`config.mk`:
```
export PLATFORM = ihp-sg13g2
export DESIGN_NAME = fifo_arbiter
export DESIGN_NICKNAME = d
export VERILOG_FILES = /design/src/rtl/fifo_arbiter.sv
export SDC_FILE = /design/constraint.sdc
export NUM_CORES = 1
export LEC_CHECK = 0
export BUFFER_PORTS_ARGS = -buffer_cell sg13g2_buf_2
export CORE_MARGIN = 20
export CORE_UTILIZATION = 40
export DETAILED_ROUTE_END_ITERATION = 12
export PLACE_DENSITY = 0.7
export SETUP_SLACK_MARGIN = 0.5
export SLEW_MARGIN = 0
export SYNTH_ARGS = -nofsm -noshare
export SYNTH_HDL_FRONTEND = slang
export SYNTH_SLANG_ARGS = --single-unit
```
`constraint.sdc`:
```
create_clock -name clk -period 1.6 [get_ports clk]
set_clock_uncertainty 0.1 [all_clocks]
set_input_delay 0.16 -clock clk [delete_from_list [all_inputs] [get_ports clk]]
set_output_delay 0.16 -clock clk [all_outputs]
set_load 0.1 [all_outputs]
```
`src/rtl/fifo_arbiter.sv`:
```
// Round-robin pop scheduler: drains four source FIFOs into four destination FIFOs.
// Define FIFO_ARB_RR_EN for rotating-pointer grant; otherwise the lowest eligible index wins.
module fifo_arbiter #(
  parameter int DATA_WIDTH = 6,
  parameter int CNT_WIDTH  = 8
) (
  input  logic                  clk,
  input  logic                  reset_L,
  input  logic [3:0]            Fifo_Empty_in,
  input  logic [3:0]            Pausa_in,
  input  logic [DATA_WIDTH-1:0] Data_in0,
  input  logic [DATA_WIDTH-1:0] Data_in1,
  input  logic [DATA_WIDTH-1:0] Data_in2,
  input  logic [DATA_WIDTH-1:0] Data_in3,
  output logic [3:0]            pop_out,
  output logic [3:0]            push_out,
  output logic [DATA_WIDTH-1:0] Data_out,
  output logic [1:0]            State,
  output logic [CNT_WIDTH-1:0]  Word_Count
);

  // state | meaning
  // IDLE  | nothing eligible, no pause with pending data
  // GRANT | a pop was issued this cycle
  // STALL | downstream pause seen while sources hold data
  typedef enum logic [1:0] {
    IDLE  = 2'b00,
    GRANT = 2'b01,
    STALL = 2'b10
  } state_t;

  state_t                state, state_nxt;
  logic                  armed;
  logic                  vld_q;
  logic                  paused;
  logic                  any_busy;
  logic                  any_elig;
  logic [1:0]            src_q;
  logic [1:0]            src_nxt;
  logic [1:0]            gnt_idx;
  logic [3:0]            elig;
  logic [3:0]            pop_nxt;
  logic [DATA_WIDTH-1:0] data_q;
  logic [DATA_WIDTH-1:0] data_sel;

  assign paused   = |Pausa_in;
  assign any_busy = ~&Fifo_Empty_in;
  // pop_out doubles as the re-pop mask: a source's empty flag lags its pop by one cycle
  assign elig     = (armed && !paused) ? (~Fifo_Empty_in & ~pop_out) : 4'b0000;
  assign any_elig = |elig;

`ifdef FIFO_ARB_RR_EN
  logic [1:0] last;
  logic [1:0] rr_idx;

  // walk from last+4 down to last+1 so the nearest index after last is kept
  always_comb begin
    gnt_idx = last;
    rr_idx  = last;
    for (int k = 4; k >= 1; k--) begin
      rr_idx = last + 2'(k);
      if (elig[rr_idx]) gnt_idx = rr_idx;
    end
  end

  always_ff @(posedge clk or negedge reset_L) begin
    if (!reset_L) begin
      last <= 2'd3;
    end else if (any_elig) begin
      last <= gnt_idx;
    end
  end
`else
  always_comb begin
    gnt_idx = 2'd0;
    for (int i = 3; i >= 0; i--) begin
      if (elig[i]) gnt_idx = 2'(i);
    end
  end
`endif

  assign pop_nxt = any_elig ? (4'b0001 << gnt_idx) : 4'b0000;
  assign src_nxt = {pop_out[3] | pop_out[2], pop_out[3] | pop_out[1]};

  always_comb begin
    state_nxt = state;
    case (state)
      IDLE: begin
        if (any_elig) state_nxt = GRANT;
        else if (paused && any_busy) state_nxt = STALL;
      end
      GRANT: begin
        if (paused) state_nxt = STALL;
        else if (!any_elig) state_nxt = IDLE;
      end
      STALL: begin
        if (!paused && any_elig) state_nxt = GRANT;
        else state_nxt = IDLE;
      end
      default: state_nxt = IDLE;
    endcase
  end

  always_comb begin
    case (src_q)
      2'd0:    data_sel = Data_in0;
      2'd1:    data_sel = Data_in1;
      2'd2:    data_sel = Data_in2;
      default: data_sel = Data_in3;
    endcase
  end

  assign Data_out = vld_q ? data_sel : data_q;
  assign push_out = vld_q ? (4'b0001 << data_sel[DATA_WIDTH-1 -: 2]) : 4'b0000;
  assign State    = state;

  always_ff @(posedge clk or negedge reset_L) begin
    if (!reset_L) begin
      state      <= IDLE;
      pop_out    <= 4'b0000;
      armed      <= 1'b0;
      vld_q      <= 1'b0;
      src_q      <= 2'd0;
      data_q     <= '0;
      Word_Count <= '0;
    end else begin
      state   <= state_nxt;
      pop_out <= pop_nxt;
      armed   <= 1'b1;
      vld_q   <= |pop_out;
      src_q   <= src_nxt;
      if (vld_q) begin
        data_q     <= data_sel;
        Word_Count <= Word_Count + CNT_WIDTH'(1);
      end
    end
  end

endmodule

```
==> impl_metrics.json, run 1 <==
{
  "status": "complete, no violations",
  "tns_ns": 0,
  "clockBufferDepth": 2,
  "drcViolationCount": 0,
  "avgRoutedWirePerCell_um": 27.96,
  "hold_start": "Fifo_Empty_in[1]",
  "synthesis.area_mm2": 0.002025,
  "r2r_end": "data_q[4]$_DFF_PN0_",
  "syn_inst": 89,
  "critPathTopFamily": "multiplexers",
  "metal3_usage": 0.07126,
  "drv_slew": 0,
  "die_area_mm2": 0.01235,
  "cp.arrival_ns": 1.02,
  "num_rows": 18,
  "gp_congestion": 0.5529,
  "taps": 0,
  "synth_cell_types": 22,
  "clockRootBuffer": "buf_4",
  "startpoint_type": "flip-flop",
  "finalCriticalPeriod_ns": 1.282,
  "ios": 58,
  "fmaxAchievable_mhz": 780.1,
  "fanout_violations": 0,
  "timing.rr.start": "src_q[1]$_DFF_PN0_",
  "dieHeight_um": 111.2,
  "min_to": "pop_out[2]$_DFF_PN0_",
  "grt.metal4_usage": 0,
  "fillers": 236,
  "nNetsFinal": 204,
  "cts.htree.levels": 2,
  "layout_common_cells": "buf_2 (51), dfrbpq_1 (18), buf_1 (18)",
  "die-width_um": 111.2,
  "num_antenna_cells": 0,
  "top_usage_layer": "Metal2",
  "layout.cells.non_filler": 171,
  "cts_buffers": 5,
  "io_buffers": 57,
  "wl_metal4_um": 0,
  "num_vias": 906,
  "p_per_area_mw_per_mm2": 603.7,
  "syn_to_final_growth_pct": 46.95,
  "ff2ff_setup_slack_ns": 0.55,
  "clock_sinks": 24,
  "clk_pin_slew_ns": 0.04,
  "hold_class": "input pin to flip-flop",
  "worst-setup-path-type": "flip-flop to output port",
  "layout_commonest_cell": "buf_2",
  "holdPathStages": 3,
  "coreArea_mm2": 0.004801,
  "antenna_found_initial": 0,
  "synth_nets": 123,
  "metal2_length_mm": 3.061,
  "grt_max_degree": 9,
  "fin_crit_sh": 0.8012,
  "finalHoldViolCount": 0,
  "via_per_inst": 5.298,
  "start_util": 0.4218,
  "track_usage": 0.05553,
  "ir_worst_vdd_uv": 8356,
  "critPathMaxStageDelay_ns": 0.27,
  "dp_hpwl_mm": 3.886,
  "worst_r2r_path_depth": 5,
  "holdWs_ns": 0.06987,
  "globalRouteOverflowTotal": 0,
  "cp_slowest_cell": "mux4_1",
  "synth_seq_area_share": 0.5806,
  "slew-limit-headroom": 0.9074,
  "grt_pass1_vias": 986,
  "first_pass_iters": 4,
  "drtIter0Drc": 28,
  "use_metal2": 0.1635,
  "setup_slack_ns": 0.3181,
  "critical_path.max_fanout": 4,
  "metal3WireLength_mm": 1.721,
  "ys_warn_count": 1,
  "dp_worst_setup_slack_ns": 0.2955,
  "path_cells": "mux4_1, nand2_2, buf_2, nor2b_2, buf_8",
  "synth_area_per_cell_um2": 22.75,
  "worst_pin_slew_ns": 0.2321,
  "grt_pass1_wl_mm": 7.012,
  "cts_hold_buffers": 0,
  "wl_mm": 4.782,
  "critPathCaptureType": "output port",
  "clock_latency_ns": 0.19,
  "required_ns": 1.34,
  "layout-drive-gt1-share": 0.4971,
  "placed_cells": 148,
  "cp_num_buf_inv": 2,
  "p_leak_nw": 139.6,
  "ant_nets": 0,
  "rsz0062_at_grt": "yes",
  "ys_ff_latch": 24,
  "cap_violations": 0,
  "cts_tree": "done",
  "setup_viol": 0
}
-- how the worst max path moves through the flow --
stage                       startpoint                  end  slack [ns]  cells after the start
floorplan              vld_q$_DFF_PN0_  data_q[4]$_DFF_PN0_        0.12                      2
global placement    src_q[1]$_DFF_PN0_          Data_out[5]        0.34                      3
detailed placement  src_q[1]$_DFF_PN0_          push_out[2]        0.30                      4
CTS                 src_q[1]$_DFF_PN0_          push_out[2]        0.32                      4
global route        src_q[1]$_DFF_PN0_          push_out[2]        0.25                      4
finish              src_q[1]$_DFF_PN0_          push_out[3]        0.32                      5
-- flip-flops by register name (all words and copies together) (netlist names) --
name	flops
Word_Count	8
State	2
src_q	2
pop_out	4
vld_q	1
data_q	6
armed	1
-- area by class of cell --
type,instances,area (um^2),area share
sequential,24,1187,0.3988
timing repair buffer,77,852.8,0.2866
multi-input combinational,56,807.4,0.2713
clock buffer,8,94.35,0.03171
inverter,5,27.22,0.009146
tie,1,7.258,0.002439
-- kinds of logic (layout without fill, tap and decap cells) --
| group | Yosys count | count (layout) | share of synthesized area |
|---|---|---|---|
| DFF | 24 | 24 | 0.5806 |
| buffers and inverters | 8 | 90 | 0.03315 |
| muxes | 11 | 11 | 0.1577 |
| AOI/OAI and AO/OA | 1 | 1 | 0.004480 |
| and+or+nand+nor | 36 | 36 | 0.1631 |
| other | 1 | 1 | 0.003584 |
| xor gates and xnor gates | 8 | 8 | 0.05735 |
-- synth_stat cells --
cell type	n	area [um^2]
nor2b_1	1	9.072
dfrbpq_1	24	1176
nand2_1	4	29.03
buf_8	1	23.59
nor3_1	7	63.50
o21ai_1	1	9.072
buf_2	1	9.072
xor2_1	3	43.55
mux4_1	6	228.6
and2_1	2	18.14
buf_1	1	7.258
inv_1	5	27.22
nor4_2	1	21.77
nand3_1	3	27.22
tiehi	1	7.258
or2_1	6	54.43
and4_1	1	14.52
nand4_1	2	21.77
or3_1	1	12.70
mux2_1	5	90.72
xnor2_1	5	72.58
nor2_1	8	58.06
-- per-stage QoR --
step | area [um^2] | total power, mW | util
final | 2976 | 1.797 | 0.6198
after CTS | 2956 | 1.804 | 0.6156
after detailed placement | 2571 | 1.445 | 0.5355
after global placement | 2571 | 1.437 | 0.5355
after floorplan | 2074 | 1.323 | -
after global routing | 2976 | 1.850 | 0.6198
-- what timing repair did --
action | CTS | global route
gates cloned | 0 | 0
setup buffers | 13 | 2
endpoints found under the setup margin | 12 | 12
gates resized for setup | 25 | 3
pin swaps | 1 | 1
-- power breakdown --
group,internal [mW],switching (mW),total (mW)
sequential,0.927,0.0346,0.961
clock,0.136,0.127,0.263
combinational,0.200,0.371,0.572
total,1.26,0.533,1.80
-- tightest hold or removal path, stage by stage --
cell and delay [ns]:
buf_2 0.07, nor2_1 0.06, nor3_1 0.04
-- layer usage --
metal | vias up | share of wire
Metal1 | 494 | -
Metal2 | 412 | 0.64
Metal3 | 0 | 0.36
Metal4 | 0 | 0
Metal5 | - | 0
(Power assumes the default switching activity.)
==> inputs of run 2 (changes only) <==
Settings changed: ABC_AREA set to 1, CORE_ASPECT_RATIO set to 1.4, PLACE_DENSITY 0.7 to 0.69.
Clock period 1.6 ns to 1.2 ns, I/O delays scaled along.
==> impl_metrics.json, run 2 <==
{
  "grt_pass1_wl_mm": 8.510,
  "hold_class": "input pin to async pin",
  "coreArea_mm2": 0.005109,
  "yosys.area.top_type": "dfrbpq_1",
  "setup_viol": 9,
  "grt_pass1_vias": 1218,
  "largest_register_ffs": 8,
  "cts_buffers": 5,
  "avgRoutedWirePerCell_um": 25.83,
  "critical_path.max_fanout": 5,
  "ys_warn_count": 1,
  "cp_num_buf_inv": 2,
  "synth_nets": 172,
  "status": "complete, but fails checks",
  "top_regs": "Word_Count: 8 flops, data_q: 6 flops, pop_out: 4 flops",
  "critical_path_cell_count": 7,
  "synth_common_cells": "dfrbpq_1 (24), nor2_1 (21), inv_1 (18), a21oi_1 (16), nand2_1 (14)",
  "gp_congestion": 0.5484,
  "synth_seq_area_share": 0.5450,
  "metal3_usage": 0.07562,
  "worst_r2r_path_depth": 7,
  "dp_worst_setup_slack_ns": 0.08637,
  "critPathCaptureType": "output port",
  "drtIter0Drc": 63,
  "ios": 58,
  "track_usage": 0.06265,
  "num_rows": 22,
  "violations": "setup timing",
  "fmaxAchievable_mhz": 790.0,
  "ys_top_cells_by_area": "dfrbpq_1 (54%), nor2_1 (7.1%), a21oi_1 (6.7%), nand2_1 (4.7%), inv_1 (4.5%)",
  "cts_tree": "done",
  "cts.htree.levels": 2,
  "syn_inst": 138,
  "taps": 0,
  "die-width_um": 102.1,
  "ff2ff_setup_slack_ns": 0.09,
  "die_area_mm2": 0.01295,
  "synth_most_common_cell": "dfrbpq_1",
  "grt_max_degree": 9,
  "clockBufferDepth": 2,
  "layout_commonest_cell": "buf_2",
  "syn_to_final_growth_pct": 85.20,
  "grt.metal4_usage": 0.001946,
  "dp_hpwl_mm": 4.143,
  "timing.rr.start": "vld_q$_DFF_PN0_",
  "clock_sinks": 24,
  "wl_mm": 6.250,
  "p_per_area_mw_per_mm2": 664.1,
  "synthFlopType": "dfrbpq_1",
  "top_usage_layer": "Metal2",
  "critPathTopFamily": "simple AND/OR/NAND/NOR gates",
  "seq_area_mm2": 0.001207,
  "ys_ff_latch": 24,
  "layout_common_cells": "buf_2 (39), buf_1 (34), dfrbpq_2 (17)",
  "startpoint_type": "flip-flop",
  "drv_slew": 0,
  "synth_cell_types": 23,
  "finalPower_mw": 2.653,
  "synth_area_per_cell_um2": 15.63,
  "cp.arrival_ns": 1.05,
  "first_pass_iters": 4,
  "num_vias": 1251,
  "fillers": 202,
  "antenna_found_initial": 0,
  "dieHeight_um": 126.9,
  "clock_latency_ns": 0.19,
  "startpoint": "src_q[0]$_DFF_PN0_",
  "worstSetupEndpoint": "push_out[3]",
  "rsz0062_at_grt": "yes",
  "nNetsFinal": 275,
  "regMostFlops": "Word_Count",
  "via_per_inst": 5.169,
  "fanout_violations": 0,
  "num_antenna_cells": 0,
  "netlist.area_leader.share": 0.5450,
  "cap_violations": 0,
  "multi_input_area_mm2": 0.001034,
  "ant_nets": 0,
  "required_ns": 0.98,
  "finalHoldViolCount": 0,
  "finalCriticalPeriod_ns": 1.266,
  "globalRouteOverflowTotal": 0,
  "clk_pin_slew_ns": 0.05,
  "drcViolationCount": 0,
  "r2r_end": "Word_Count[6]$_DFFE_PN0P_",
  "worst-setup-path-type": "flip-flop to output port",
  "start_util": 0.4222,
  "slew-limit-headroom": 0.9139,
  "final_util": 0.7820,
  "fin_crit_sh": 1.055,
  "synthesis.area_mm2": 0.002157,
  "cts_hold_buffers": 0,
  "io_buffers": 57,
  "path_cells": "inv_2, nor2_2, and2_1, nor3_2, nand2b_2, nor2_2, buf_8",
  "worst_pin_slew_ns": 0.2159,
  "cpMostUsedCell": "nor2_2",
  "setup_slack_ns": -0.06585,
  "ir_worst_vdd_uv": 7257,
  "p_leak_nw": 119.5,
  "cp_slowest_cell": "dfrbpq_2",
  "clockRootBuffer": "buf_4",
  "critPathMaxStageDelay_ns": 0.22,
  "use_metal2": 0.1911,
  "layout-drive-gt1-share": 0.5868
}
## run 2: cell types whose count changed in the layout (fill, tap and decap cells not counted), sizes merged, moves of 2 or more
cell and change:
and2 +3, nor2 +13, buf +21, mux4 -6
inv +13, nand2 +12, a21oi +16, xnor2 -2
nor2b +9, or2 -6, nand2b +2, mux2 -5
## run 2: cells by family (layout without fill, tap and decap cells)
| family | Yosys count | after routing | share of synthesized area |
|---|---|---|---|
| buf+inv | 20 | 124 | 0.05971 |
| flops | 24 | 24 | 0.5450 |
| simple gates | 69 | 69 | 0.2759 |
| other cells | 1 | 1 | 0.003364 |
| compound gates | 18 | 18 | 0.07569 |
| xor+xnor | 6 | 6 | 0.04037 |
## run 2: metrics by stage
step / setup TNS, ns / hold slack [ns] / cell area (um^2) / instances
after floorplan: -0.1007 / 0.1170 / 2293 / 138
after global placement: 0 / 0.1561 / 2927 / 200
after detailed placement: 0 / 0.1546 / 2927 / 200
after CTS: -0.3255 / 0.005872 / 3718 / 232
after global routing: -1.075 / -0.0001246 / 3995 / 242
final: -0.4124 / 0.008246 / 3995 / 242
## run 2: how the worst min path moves through the flow
stage,from,endpoint,slack (ns)
final,reset_L,data_q[2]$_DFF_PN0_,0.008
after global routing,reset_L,data_q[2]$_DFF_PN0_,-0.0001
after global placement,State[1]$_DFFE_PN0P_,State[1]$_DFFE_PN0P_,0.16
after CTS,reset_L,data_q[2]$_DFF_PN0_,0.006
after floorplan,reset_L,Word_Count[5]$_DFFE_PN0P_,0.12
after detailed placement,State[1]$_DFFE_PN0P_,State[1]$_DFFE_PN0P_,0.15
## run 2: timing repair
action / 4_1_cts / 5_1_grt
endpoints found under the setup margin: 37 / 42
pin swaps: 18 / 8
setup buffers: 24 / 10
gates resized for setup: 63 / 21
## run 2: power by group
group / internal [mW] / switching, mW / total [mW]
registers: 1.23 / 0.0857 / 1.32
clock network: 0.182 / 0.174 / 0.356
logic: 0.424 / 0.554 / 0.977
total: 1.84 / 0.813 / 2.65
## run 2: area by class of cell
type / instances / share of cell area
multi-input cells: 93 / 0.2589
inverters: 18 / 0.02952
tie cells: 1 / 0.001817
repair buffers: 98 / 0.3842
clock buffers: 8 / 0.02361
flip-flops and latches: 24 / 0.3020
## run 2: worst register-to-register path: stages, from the launching register on
cell	delay [ns]
dfrbpq_2	0.20
buf_8	0.07
buf_8	0.06
nand2_2	0.07
nor3_2	0.10
nand3_1	0.15
nor2b_2	0.09
xor2_1	0.13
## run 2: metal layers
layer / part of all wire / wire length, um
Metal3: 0.33 / 2081
Metal2: 0.65 / 4033
Metal5: 0 / 0
Metal4: 0.021 / 134
